### src/rtl/ram_rd_arbiter_if.sv
// Request/grant, RAM read port and tagged-response bundle for ram_rd_arbiter.
// The master side is the client/RAM environment, and the slave side is the arbiter.
interface ram_rd_arbiter_if #(
    parameter int NUM_REQ   = 4,
    parameter int ADDR_W    = 8,
    parameter int SIZE_DATA = 8,
    parameter int ID_W      = $clog2(NUM_REQ)
);
    logic [NUM_REQ-1:0]        req;
    logic [NUM_REQ*ADDR_W-1:0] addr;
    logic [NUM_REQ-1:0]        gnt;
    logic                      ram_rd_en;
    logic [ADDR_W-1:0]         ram_addr;
    logic [SIZE_DATA-1:0]      ram_data;
    logic                      rsp_valid;
    logic [ID_W-1:0]           rsp_id;
    logic [SIZE_DATA-1:0]      rsp_data;
    logic                      busy;

    modport master (
        output req, addr, ram_data,
        input  gnt, ram_rd_en, ram_addr, rsp_valid, rsp_id, rsp_data, busy
    );

    modport slave (
        input  req, addr, ram_data,
        output gnt, ram_rd_en, ram_addr, rsp_valid, rsp_id, rsp_data, busy
    );
endinterface

### src/rtl/ram_rd_arbiter.sv
// Round-robin arbiter that shares one synchronous-read RAM port among NUM_REQ clients.
// It returns each read's data tagged with the requester ID after a fixed latency.
module ram_rd_arbiter #(
    parameter int NUM_REQ    = 4,
    parameter int ADDR_W     = 8,
    parameter int SIZE_DATA  = 8,
    parameter int RD_LATENCY = 2,
    parameter int ID_W       = $clog2(NUM_REQ)
) (
    input logic            i_clk,
    input logic            i_rst,
    ram_rd_arbiter_if.slave bus
);

    logic [ID_W-1:0]      ptr;
    logic [ID_W-1:0]      ptr_next;
    logic [ID_W-1:0]      gnt_id;
    logic [ID_W-1:0]      issue_id;
    logic [ID_W:0]        cand;
    logic [NUM_REQ-1:0]   gnt;
    logic                 gnt_any;
    logic [ADDR_W-1:0]    sel_addr;
    logic                 rd_en;
    logic [ADDR_W-1:0]    ram_addr;
    logic [RD_LATENCY:0]  tag_valid;
    logic [ID_W-1:0]      tag_id [RD_LATENCY+1];
    logic [SIZE_DATA-1:0] rsp_data;

    // Scan from the pointer with one extra bit, so that the wrap needs only a single subtract.
    always_comb begin
        gnt     = '0;
        gnt_any = 1'b0;
        gnt_id  = '0;
        cand    = '0;
        if (!i_rst) begin
            for (int unsigned i = 0; i < NUM_REQ; i++) begin
                cand = {1'b0, ptr} + (ID_W+1)'(i);
                if (cand >= (ID_W+1)'(NUM_REQ)) begin
                    cand = cand - (ID_W+1)'(NUM_REQ);
                end
                if (!gnt_any && bus.req[cand[ID_W-1:0]]) begin
                    gnt[cand[ID_W-1:0]] = 1'b1;
                    gnt_any             = 1'b1;
                    gnt_id              = cand[ID_W-1:0];
                end
            end
        end
    end

    always_comb begin
        sel_addr = '0;
        for (int unsigned k = 0; k < NUM_REQ; k++) begin
            if (gnt_id == ID_W'(k)) begin
                sel_addr = bus.addr[k*ADDR_W +: ADDR_W];
            end
        end
    end

    assign ptr_next = (gnt_id == ID_W'(NUM_REQ-1)) ? '0 : gnt_id + 1'b1;

    always_ff @(posedge i_clk) begin
        if (i_rst) begin
            ptr      <= '0;
            rd_en    <= 1'b0;
            ram_addr <= '0;
            issue_id <= '0;
        end else begin
            rd_en <= gnt_any;
            if (gnt_any) begin
                ptr      <= ptr_next;
                ram_addr <= sel_addr;
                issue_id <= gnt_id;
            end
        end
    end

    // The last stage doubles as the response register and holds its ID between pulses.
    always_ff @(posedge i_clk) begin
        if (i_rst) begin
            tag_valid <= '0;
            rsp_data  <= '0;
            for (int unsigned j = 0; j <= RD_LATENCY; j++) begin
                tag_id[j] <= '0;
            end
        end else begin
            tag_valid <= {tag_valid[RD_LATENCY-1:0], rd_en};
            tag_id[0] <= issue_id;
            for (int unsigned j = 1; j < RD_LATENCY; j++) begin
                tag_id[j] <= tag_id[j-1];
            end
            if (tag_valid[RD_LATENCY-1]) begin
                tag_id[RD_LATENCY] <= tag_id[RD_LATENCY-1];
                rsp_data           <= bus.ram_data;
            end
        end
    end

    assign bus.gnt       = gnt;
    assign bus.ram_rd_en = rd_en;
    assign bus.ram_addr  = ram_addr;
    assign bus.rsp_valid = tag_valid[RD_LATENCY];
    assign bus.rsp_id    = tag_id[RD_LATENCY];
    assign bus.rsp_data  = rsp_data;
    assign bus.busy      = rd_en | (|tag_valid);

endmodule

### src/flat_wrapper.sv
// flat-port wrapper written by rule: the top's interface ports become plain ports
module ram_rd_arbiter_flat 
#(
    parameter int NUM_REQ    = 4,
    parameter int ADDR_W     = 8,
    parameter int SIZE_DATA  = 8,
    parameter int RD_LATENCY = 2,
    parameter int ID_W       = $clog2(NUM_REQ)
)
  (i_clk, i_rst, bus_req, bus_addr, bus_ram_data, bus_gnt, bus_ram_rd_en, bus_ram_addr, bus_rsp_valid, bus_rsp_id, bus_rsp_data, bus_busy);
  ram_rd_arbiter_if #(.NUM_REQ(NUM_REQ), .ADDR_W(ADDR_W), .SIZE_DATA(SIZE_DATA), .ID_W(ID_W)) bus_i ();
  input logic i_clk;
  input logic i_rst;
  input wire logic [$bits(bus_i.req)-1:0] bus_req;
  input wire logic [$bits(bus_i.addr)-1:0] bus_addr;
  input wire logic [$bits(bus_i.ram_data)-1:0] bus_ram_data;
  output wire logic [$bits(bus_i.gnt)-1:0] bus_gnt;
  output wire logic [$bits(bus_i.ram_rd_en)-1:0] bus_ram_rd_en;
  output wire logic [$bits(bus_i.ram_addr)-1:0] bus_ram_addr;
  output wire logic [$bits(bus_i.rsp_valid)-1:0] bus_rsp_valid;
  output wire logic [$bits(bus_i.rsp_id)-1:0] bus_rsp_id;
  output wire logic [$bits(bus_i.rsp_data)-1:0] bus_rsp_data;
  output wire logic [$bits(bus_i.busy)-1:0] bus_busy;
  assign bus_i.req = bus_req;
  assign bus_i.addr = bus_addr;
  assign bus_i.ram_data = bus_ram_data;
  assign bus_gnt = bus_i.gnt;
  assign bus_ram_rd_en = bus_i.ram_rd_en;
  assign bus_ram_addr = bus_i.ram_addr;
  assign bus_rsp_valid = bus_i.rsp_valid;
  assign bus_rsp_id = bus_i.rsp_id;
  assign bus_rsp_data = bus_i.rsp_data;
  assign bus_busy = bus_i.busy;
  ram_rd_arbiter #(.NUM_REQ(NUM_REQ), .ADDR_W(ADDR_W), .SIZE_DATA(SIZE_DATA), .RD_LATENCY(RD_LATENCY), .ID_W(ID_W)) u_core (.i_clk(i_clk), .i_rst(i_rst), .bus(bus_i));
endmodule
### config.mk
export PLATFORM = ihp-sg13g2
export DESIGN_NAME = ram_rd_arbiter_flat
export DESIGN_NICKNAME = d
export VERILOG_FILES = /design/src/rtl/ram_rd_arbiter_if.sv /design/src/rtl/ram_rd_arbiter.sv /design/src/flat_wrapper.sv
export SDC_FILE = /design/constraint.sdc
export NUM_CORES = 1
export LEC_CHECK = 0
export BUFFER_PORTS_ARGS = -buffer_cell sg13g2_buf_2
export CAP_MARGIN = 10
export CELL_PAD_IN_SITES_DETAIL_PLACEMENT = 1
export CELL_PAD_IN_SITES_GLOBAL_PLACEMENT = 1
export CORE_AREA = 20 20 121 124
export CTS_CLUSTER_SIZE = 8
export DETAILED_ROUTE_END_ITERATION = 10
export DIE_AREA = 0 0 141 144
export PLACE_DENSITY_LB_ADDON = 0.1
export SETUP_SLACK_MARGIN = 0.02
export SLEW_MARGIN = 5
export SYNTH_ARGS = -nofsm -noshare
export SYNTH_HDL_FRONTEND = slang
export SYNTH_SLANG_ARGS = --single-unit
### constraint.sdc
create_clock -name i_clk -period 1.35 [get_ports i_clk]
set_clock_uncertainty 0.1 [all_clocks]
set_input_delay 0.3375 -clock i_clk [delete_from_list [all_inputs] [get_ports i_clk]]
set_output_delay 0.3375 -clock i_clk [all_outputs]
set_load 0.05 [all_outputs]
==> flow_summary.json, run 1 <==
{
  "status": "complete, but fails checks",
  "violations": "negative setup slack",
  "drc_errors": 0,
  "power_per_cell_area_nw_per_um2": 491.9,
  "wl_per_cell_microns": 24.22,
  "drv_cap": 0,
  "drt_iter0_markers": 60,
  "nets": 399,
  "crit_path_end_kind": "primary output",
  "timing.fmax_ghz": 0.6180,
  "synth_area_sq_um": 2947,
  "num_antenna_cells": 0,
  "grt_pass1_wl_mm": 13.15,
  "dieArea_sq_um": 20300,
  "core_area_sq_um": 9907,
  "synth_ff_type": "dfrbpq_1",
  "crit_arrival_ps": 1180,
  "top_layer": "Metal4",
  "cts_tree": "done",
  "cp_max_fo": 8,
  "relSlewSlack_pct": 92.42,
  "yosysWarnings": 1,
  "finalWorstSetupSlack_ps": -268.1,
  "fp.dieW_microns": 141,
  "grt_max_degree": 9,
  "wl_metal3_mm": 3.687,
  "ant_nets": 0,
  "start_kind": "primary input",
  "clk_latency_ps": 220,
  "vias": 1793,
  "leakage_nw": 326.4,
  "routed_wl_mm": 8.550,
  "drt_first_pass_iters": 4,
  "ioPinCount": 71,
  "hp-class": "reg -> reg",
  "cts.sinks": 30,
  "path_class": "in -> out",
  "synth_area_per_cell_sq_um": 16.37,
  "route.layer.metal2.wl_mm": 4.817,
  "metal4_length_microns": 45,
  "drive_above_1_share_pct": 30.59,
  "drv_fanout": 0,
  "setup_violations": 13,
  "fin_crit_ps": 1618,
  "period_share_pct": 119.9,
  "synth_top_area_share_pct": 49.88,
  "floorplan.initialDensity_pct": 29.74,
  "rows": 26,
  "hpwl_mm": 6.592,
  "fin_setup_tns_ps": -1474,
  "synth_cell_types": 26,
  "grt_pass1_vias": 1924,
  "routed_via_density": 5.079,
  "grt_use_total_pct": 5.893,
  "maxSlewViolCount": 0,
  "rsz0062_at_grt": "true",
  "cts_max_path_buffers": 2,
  "cts_buffers": 9,
  "ys_ff_latch": 30,
  "worst_slew_pin_slew_ps": 190.1,
  "yosys.cell_count.top_type": "dfrbpq_1",
  "area_delta_synth_final_pct": 53.26,
  "synth_area_leaders": "dfrbpq_1 (50%), a21oi_1 (6.8%), a221oi_1 (6.4%), o21ai_1 (5.9%), nand2b_1 (4.0%)",
  "die_h_microns": 144,
  "fin_total_pwr_w": 0.002221,
  "peakVddDrop_mv": 2.289,
  "seq_area_frac_synth_pct": 49.88,
  "fill_cells": 743,
  "antenna_found_initial": 0,
  "root_buffer": "buf_4",
  "yosysTopAreaCell": "dfrbpq_1",
  "taps": 0,
  "synth_common_cells": "dfrbpq_1 (30), a21oi_1 (22), o21ai_1 (19)",
  "finalHoldViolCount": 0,
  "netlist_instances": 180,
  "h-tree-depth": 3,
  "path_clk_slew_ps": 40,
  "grt_overflow": 0,
  "io_buffers": 70,
  "gp_congestion": 0.5714,
  "critPathRequiredTime_ps": 910
}
-- state kept, by name, indices dropped and copies added, names as in the netlist --
| register | cells |
|---|---|
| u_core.bus.ram_addr | 8 |
| u_core.bus.rsp_data | 8 |
| u_core.tag_id | 6 |
| u_core.tag_valid | 3 |
| u_core.issue_id | 2 |
| u_core.ptr | 2 |
| u_core.bus.ram_rd_en | 1 |
-- where the power goes --
group	internal (W)	total, W	switching (W)
Clock	0.000248	0.000473	0.000225
Combinational	0.000203	0.000456	0.000253
Sequential	0.00127	0.00129	0.0000213
Total	0.00172	0.00222	0.000500
-- path summary, 6_finish.rpt --
kind | from | endpoint | slack, ps | cells past startpoint
worst max register to register | u_core.ptr[1]$_SDFFE_PP0P_ | u_core.issue_id[1]$_SDFFE_PP0P_ | -230 | 15
worst min-delay path | u_core.tag_id[0][1]$_SDFF_PN0_ | u_core.tag_id[0][3]$_SDFF_PN0_ | 160 | 1
worst min register to register | u_core.tag_id[0][1]$_SDFF_PN0_ | u_core.tag_id[0][3]$_SDFF_PN0_ | 160 | 1
worst max-delay path | bus_req[0] | bus_gnt[3] | -270 | 8
-- final cells by class --
cell class / count / area (sq um) / area share (%)
Sequential cell: 30 / 1473 / 32.62
Timing Repair Buffer: 150 / 1399 / 30.98
Tie cell: 30 / 217.7 / 4.821
Clock buffer: 9 / 130.6 / 2.893
Inverter: 8 / 47.17 / 1.045
Multi-Input combinational cell: 124 / 1237 / 27.40
Clock inverter: 2 / 10.89 / 0.2411
-- cell usage in the layout (no fill, tap or decap), types with 5 or more instances in the layout --
cell / netlist / final
nand2_1: 16 / 15
o21ai_1: 19 / 19
nor2_1: 6 / 5
inv_1: 8 / 8
a221oi_1: 13 / 13
a21oi_1: 22 / 21
dfrbpq_1: 30 / 28
buf_4: 3 / 11
nor2b_1: 10 / 9
nand2b_1: 13 / 13
buf_1: 8 / 65
buf_2: 3 / 73
buf_8: 2 / 10
a22oi_1: 10 / 10
tiehi: 1 / 30
-- worst max-delay path, cell delays in order --
cell	delay, ps
buf_2	120
buf_1	120
nand2_2	50
a221oi_1	180
buf_1	120
a221oi_1	40
buf_2	110
buf_8	90
-- per-layer routing --
| layer | GRT usage (%) | up-vias |
|---|---|---|
| Metal5 | 0 | - |
| Metal4 | 0 | 0 |
| Metal3 | 9.293 | 8 |
| Metal2 | 14.86 | 801 |
| Metal1 | - | 984 |
-- what timing repair did --
| action | CTS | global route |
|---|---|---|
| setup buffers | 18 | 16 |
| pin swaps | 13 | 7 |
| endpoints found under the setup margin | 12 | 13 |
| hold buffers | 0 | 0 |
| gates resized for setup | 19 | 4 |
-- metrics by stage --
step / worst slack, ps / cell area (sq um) / instances / utilization [%] / hold WS (ps)
3_5_place_dp: -198.0 / 4082 / 321 / 41.21 / 151.2
3_3_place_gp: -216.9 / 4082 / 321 / 41.21 / 148.8
6_report: -268.1 / 4516 / 353 / 45.59 / 159.5
4_1_cts: -187.4 / 4467 / 349 / 45.09 / 163.4
2_1_floorplan: -24.80 / 3224 / 209 / - / 146.4
5_1_grt: -335.3 / 4516 / 353 / 45.59 / 172.0
-- cell families after synthesis --
group,count (synthesis),synth area share (%)
simple gates,59,17.74
buf+inv,25,8.991
other cells,1,0.2463
compound gates,65,23.14
flops,30,49.88
No activity file was read; power rests on OpenSTA's default activity.
==> run 2, diff against run 1 <==
Settings changed: CELL_PAD_IN_SITES_DETAIL_PLACEMENT 1 to unset, CELL_PAD_IN_SITES_GLOBAL_PLACEMENT 1 to unset, PLACE_DENSITY_LB_ADDON 0.1 to unset.
==> run 2 against run 1 <==
Against the previous run: the run still ends with negative setup slack unresolved; hold slack worse by 2.0 ps; power fell by 1.8%; register-to-register slack better by 210 ps.
==> flow_summary.json, run 2 (synthesis results as in run 1) <==
{
  "switchingPower_w": 0.0004751,
  "ioPinCount": 71,
  "dp_cells": 316,
  "grt_pass1_wl_mm": 11.46,
  "path_class": "reg -> out",
  "final_common_cell": "buf_2",
  "routed_via_density": 5.188,
  "cp-startpoint": "u_core.ptr[1]$_SDFFE_PP0P_",
  "cp_max_fo": 4,
  "layout.cells.most_common_list": "buf_2 (69), buf_1 (51), tiehi (30)",
  "cts_buffers": 9,
  "leakage_nw": 368.7,
  "seq_area_sq_um": 1473,
  "timing.rr.start": "u_core.ptr[1]$_SDFFE_PP0P_",
  "vias": 1738,
  "min_from": "u_core.tag_id[0][0]$_SDFF_PN0_",
  "taps": 0,
  "ant_nets": 0,
  "reg_top3": "u_core.bus.ram_addr: 8 flops, u_core.bus.rsp_data: 8 flops, u_core.tag_id: 6 flops",
  "area_delta_synth_final_pct": 48.65,
  "floorplan.initialDensity_pct": 29.74,
  "rsz0062_at_grt": "true",
  "wl_per_cell_microns": 22.38,
  "worst_slew_pin_slew_ps": 207.1,
  "drv_cap": 0,
  "cts_max_path_buffers": 2,
  "peakVddDrop_mv": 8.074,
  "status": "complete, but fails checks",
  "dieArea_sq_um": 20300,
  "netSwitchingFraction_pct": 21.79,
  "path_clk_slew_ps": 40,
  "root_buffer": "buf_4",
  "grt_pass1_vias": 1800,
  "critPathRequiredTime_ps": 910,
  "cts_tree": "done",
  "fin_setup_tns_ps": -665.3,
  "grt_max_degree": 9,
  "hp-class": "reg -> reg",
  "finalHoldViolCount": 0,
  "fp.dieW_microns": 141,
  "fill_cells": 621,
  "violations": "negative setup slack",
  "drc_errors": 0,
  "p_comb_share_pct": 19.8,
  "postLayoutCellArea_sq_um": 4380,
  "dpl_cell_area_sq_um": 4039,
  "relSlewSlack_pct": 91.74,
  "fin_total_pwr_w": 0.002181,
  "grt_use_total_pct": 5.108,
  "hpwl_mm": 5.828,
  "finalWorstSetupSlack_ps": -168.0,
  "multi_input_area_sq_um": 1265,
  "die_h_microns": 144,
  "drv_fanout": 0,
  "clock_power_share_pct": 21.0,
  "layoutNonFillerInstCount": 335,
  "io_buffers": 70,
  "routed_wl_mm": 7.497,
  "power_frac_seq_pct": 59.2,
  "cts.sinks": 30,
  "fin_crit_ps": 1518,
  "p_int_w": 0.001705,
  "power_per_cell_area_nw_per_um2": 497.9,
  "setup_violations": 11,
  "num_antenna_cells": 0,
  "rows": 26,
  "clk_latency_ps": 220,
  "drive_above_1_share_pct": 33.13,
  "start_kind": "flip-flop",
  "cts_hold_buf": 0,
  "post-place-ws_ps": -150.1,
  "nets": 381,
  "drt_first_pass_iters": 5,
  "grt_overflow": 0,
  "timing.fmax_ghz": 0.6588,
  "period_share_pct": 112.4,
  "core_area_sq_um": 9907,
  "crit_path_end_kind": "primary output",
  "crit_arrival_ps": 1080,
  "antenna_found_initial": 0,
  "drt_iter0_markers": 89,
  "h-tree-depth": 3,
  "maxSlewViolCount": 0,
  "gp_congestion": 0.5803
}
-- run 2: changes by cell type in the layout (fill, tap and decap cells not counted), moves of 3 or more --
cell   previous run  this run
buf_1            65        51
buf_2            73        69
buf_4            11        14
buf_8            10         7
-- run 2: path summary, 6_finish.rpt --
| kind | to | slack [ps] | cells after the start |
|---|---|---|---|
| max | bus_gnt[3] | -170 | 4 |
| min | u_core.tag_id[0][2]$_SDFF_PN0_ | 160 | 1 |
| max reg2reg | u_core.bus.ram_addr[6]$_SDFFE_PP0P_ | -20 | 10 |
| min reg2reg | u_core.tag_id[0][2]$_SDFF_PN0_ | 160 | 1 |
-- run 2: power by group through the flow --
stage / clock (W) / combinational (W) / sequential, W
floorplan: 0 / 0.000178 / 0.00136
global placement: 0 / 0.000380 / 0.00130
detailed placement: 0 / 0.000382 / 0.00130
CTS: 0.000482 / 0.000408 / 0.00129
global route: 0.000521 / 0.000467 / 0.00129
finish: 0.000457 / 0.000432 / 0.00129
-- run 2: critical path, stage by stage, from the launching register on --
cell	delay, ps
dfrbpq_2	210
nor2b_2	120
nand4_1	110
a221oi_1	220
buf_4	200
-- run 2: area by class of cell --
class / count / share of cell area [%]
clock buffers: 9 / 2.983
flip-flops and latches: 30 / 33.64
multi-input cells: 124 / 28.87
clock inverters: 2 / 0.2486
inverters: 8 / 1.118
tie cells: 30 / 4.971
repair buffers: 132 / 28.17
-- run 2: routing by layer --
metal   vias to the layer above  routed length, microns  GRT usage, %
Metal5                        -                       0             0
Metal4                        0                     136             0
Metal3                       35                    3601         8.750
Metal2                      763                    3759         12.00
Metal1                      940                       -             -
-- run 2: through the flow --
stage               util (%)  hold slack, ps
global route           44.21           169.0
detailed placement     40.77           149.2
global placement       40.77           148.2
finish                 44.21           157.6
floorplan                  -           146.4
CTS                    43.55           158.5
-- run 2: timing repair --
action | in CTS | in global routing
hold endpoints to repair | 0 | 0
pin swaps | 10 | 10
gates resized for setup | 16 | 8
setup endpoints to repair | 4 | 12
setup buffers | 8 | 2
==> run 3, diff against run 2 <==
==> constraint.sdc (replaced) <==
create_clock -name i_clk -period 1.35 [get_ports i_clk]
set_clock_uncertainty 0.1 [all_clocks]
set_input_delay 0 -clock i_clk [delete_from_list [all_inputs] [get_ports i_clk]]
set_output_delay 0 -clock i_clk [all_outputs]
set_load 0.05 [all_outputs]
==> run 3 against run 2 <==
Against the previous run: the flow now finishes without violations; register-to-register slack better by 100 ps; cell count up 3.9%; critical path depth up 5; maximum frequency up 17%; combinational power up 3%; design area up 6.9%; highest routed layer unchanged; via count up 7.4%; die area unchanged; core utilization up 3.1 points.
==> flow_summary.json, run 3 (synthesis results as in run 1) <==
{
  "finalHoldViolCount": 0,
  "grt_use_total_pct": 5.385,
  "num_antenna_cells": 0,
  "grt_pass1_wl_mm": 12.06,
  "grt_pass1_vias": 1855,
  "gr-max-usage-layer": "Metal2",
  "cp_max_fo": 8,
  "wl_per_cell_microns": 23.58,
  "layout.cells.most_common_list": "buf_2 (71), dlygate4sd3_1 (42), tiehi (30)",
  "h-tree-depth": 3,
  "drt_first_pass_iters": 4,
  "fin_crit_ps": 1294,
  "grt_use_metal2_pct": 12.96,
  "critPathMaxStageDelay_ps": 360,
  "wl_metal3_mm": 3.817,
  "routed_wl_mm": 8.207,
  "critPathRequiredTime_ps": 1330,
  "min_from": "bus_req[2]",
  "timing.rr.start": "u_core.ptr[1]$_SDFFE_PP0P_",
  "status": "finished clean",
  "gp_congestion": 0.5902,
  "fin_total_pwr_w": 0.002196,
  "power_per_cell_area_nw_per_um2": 469.0,
  "ant_nets": 0,
  "path_clk_slew_ps": 40,
  "worst_slew_pin_slew_ps": 279.9,
  "hp-class": "in -> reg",
  "path_depth": 9,
  "route.layer.metal2.wl_mm": 3.981,
  "root_buffer": "buf_4",
  "crit_arrival_ps": 1280,
  "min_path_cells": 4,
  "vias": 1867,
  "start_kind": "primary input",
  "drc_errors": 0,
  "crit_top_cell": "buf_2",
  "cts_tree": "done",
  "relSlewSlack_pct": 88.84,
  "finalWorstSetupSlack_ps": 56.20,
  "grtUsagemetal3_pct": 8.785,
  "drv_fanout": 0,
  "antenna_found_initial": 0,
  "critPathTopFamily": "buffers and inverters",
  "path_class": "in -> reg",
  "maxSlewViolCount": 0,
  "drv_cap": 0,
  "period_share_pct": 95.84,
  "nets": 394,
  "ioPinCount": 71,
  "final_common_cell": "buf_2",
  "cts_max_path_buffers": 2,
  "crit_path_end_kind": "flip-flop",
  "reg_top3": "u_core.bus.ram_addr: 8 flops, u_core.bus.rsp_data: 8 flops, u_core.tag_id: 6 flops",
  "grt_overflow": 0,
  "routed_via_density": 5.365,
  "metal4_length_microns": 408,
  "fp.dieW_microns": 141,
  "peakVddDrop_mv": 4.635,
  "use_metal4_pct": 0.2462,
  "rows": 26,
  "cts_buffers": 9,
  "cts.sinks": 30,
  "core_area_sq_um": 9907,
  "leakage_nw": 361.1,
  "cp-startpoint": "i_rst",
  "post-place-ws_ps": 114.7,
  "drive_above_1_share_pct": 25.57,
  "area_delta_synth_final_pct": 58.93,
  "die_h_microns": 144,
  "setup_violations": 0,
  "reg2regPathDepth": 8,
  "io_buffers": 70,
  "fill_cells": 573,
  "clk_latency_ps": 220,
  "path_buf_inv": 4,
  "drt_iter0_markers": 142,
  "hpwl_mm": 5.542,
  "floorplan.initialDensity_pct": 29.74,
  "taps": 0,
  "crit_chain": "dlygate4sd3_1 > buf_2 > nor2_1 > nand4_1 > a221oi_1 > buf_2 > buf_1 > a22oi_1 > o21ai_1",
  "cp_slowest_cell": "dlygate4sd3_1",
  "timing.fmax_ghz": 0.7729,
  "dieArea_sq_um": 20300,
  "grt_max_degree": 9
}
## run 3: cell types whose count changed in the layout (fill, tap and decap cells not counted), sizes merged
cell / before / now
dlygate4sd3: 0 / 42
buf: 141 / 112
## run 3: report_power, final
part | internal (W) | total (W) | switching (W)
clock | 0.000248 | 0.000458 | 0.000210
sequential | 0.00127 | 0.00129 | 0.0000220
combinational | 0.000209 | 0.000446 | 0.000237
## run 3: final timing paths
kind | endpoint | slack [ps]
setup / recovery | u_core.bus.ram_addr[2]$_SDFFE_PP0P_ | 60
hold / removal | u_core.ptr[1]$_SDFFE_PP0P_ | 40
setup reg to reg | u_core.bus.ram_addr[2]$_SDFFE_PP0P_ | 80
hold reg to reg | u_core.tag_id[0][3]$_SDFF_PN0_ | 160
## run 3: metal layers
| metal | vias up | part of all wire, % |
|---|---|---|
| Metal5 | - | 0 |
| Metal1 | 972 | - |
| Metal3 | 73 | 47 |
| Metal2 | 822 | 49 |
| Metal4 | 0 | 5.0 |
## run 3: layout make-up
type	count	area, sq um	share of cell area, %
clock buffers	9	130.6	2.790
multi-input cells	124	1208	25.80
clock inverters	2	10.89	0.2325
tie cells	30	217.7	4.649
repair buffers	145	1600	34.17
flip-flops and latches	30	1471	31.42
inverters	8	43.55	0.9299
## run 3: worst min-delay path: stages
cell	delay, ps
buf_2	100
nor4_1	80
a21oi_1	80
a21oi_1	60
## run 3: repair_timing
item / in CTS / in global routing
hold buffers: 42 / 0
setup buffers: 1 / 11
pin swaps: 0 / 2
resized for setup: 2 / 6
endpoints found under the setup margin: 3 / 8
endpoints found under the hold margin: 20 / 0
## run 3: per-stage QoR
step | utilization (%) | hold WS, ps | std cells | instance area [sq um] | TNS, ps
2_1_floorplan | - | 5.757 | 209 | 3157 | 0
3_3_place_gp | 37.62 | 74.05 | 283 | 3727 | 0
3_5_place_dp | 37.62 | 82.82 | 283 | 3727 | 0
4_1_cts | 46.15 | 34.34 | 337 | 4572 | 0
5_1_grt | 47.27 | 60.13 | 348 | 4683 | -4.232
6_report | 47.27 | 42.74 | 348 | 4683 | 0
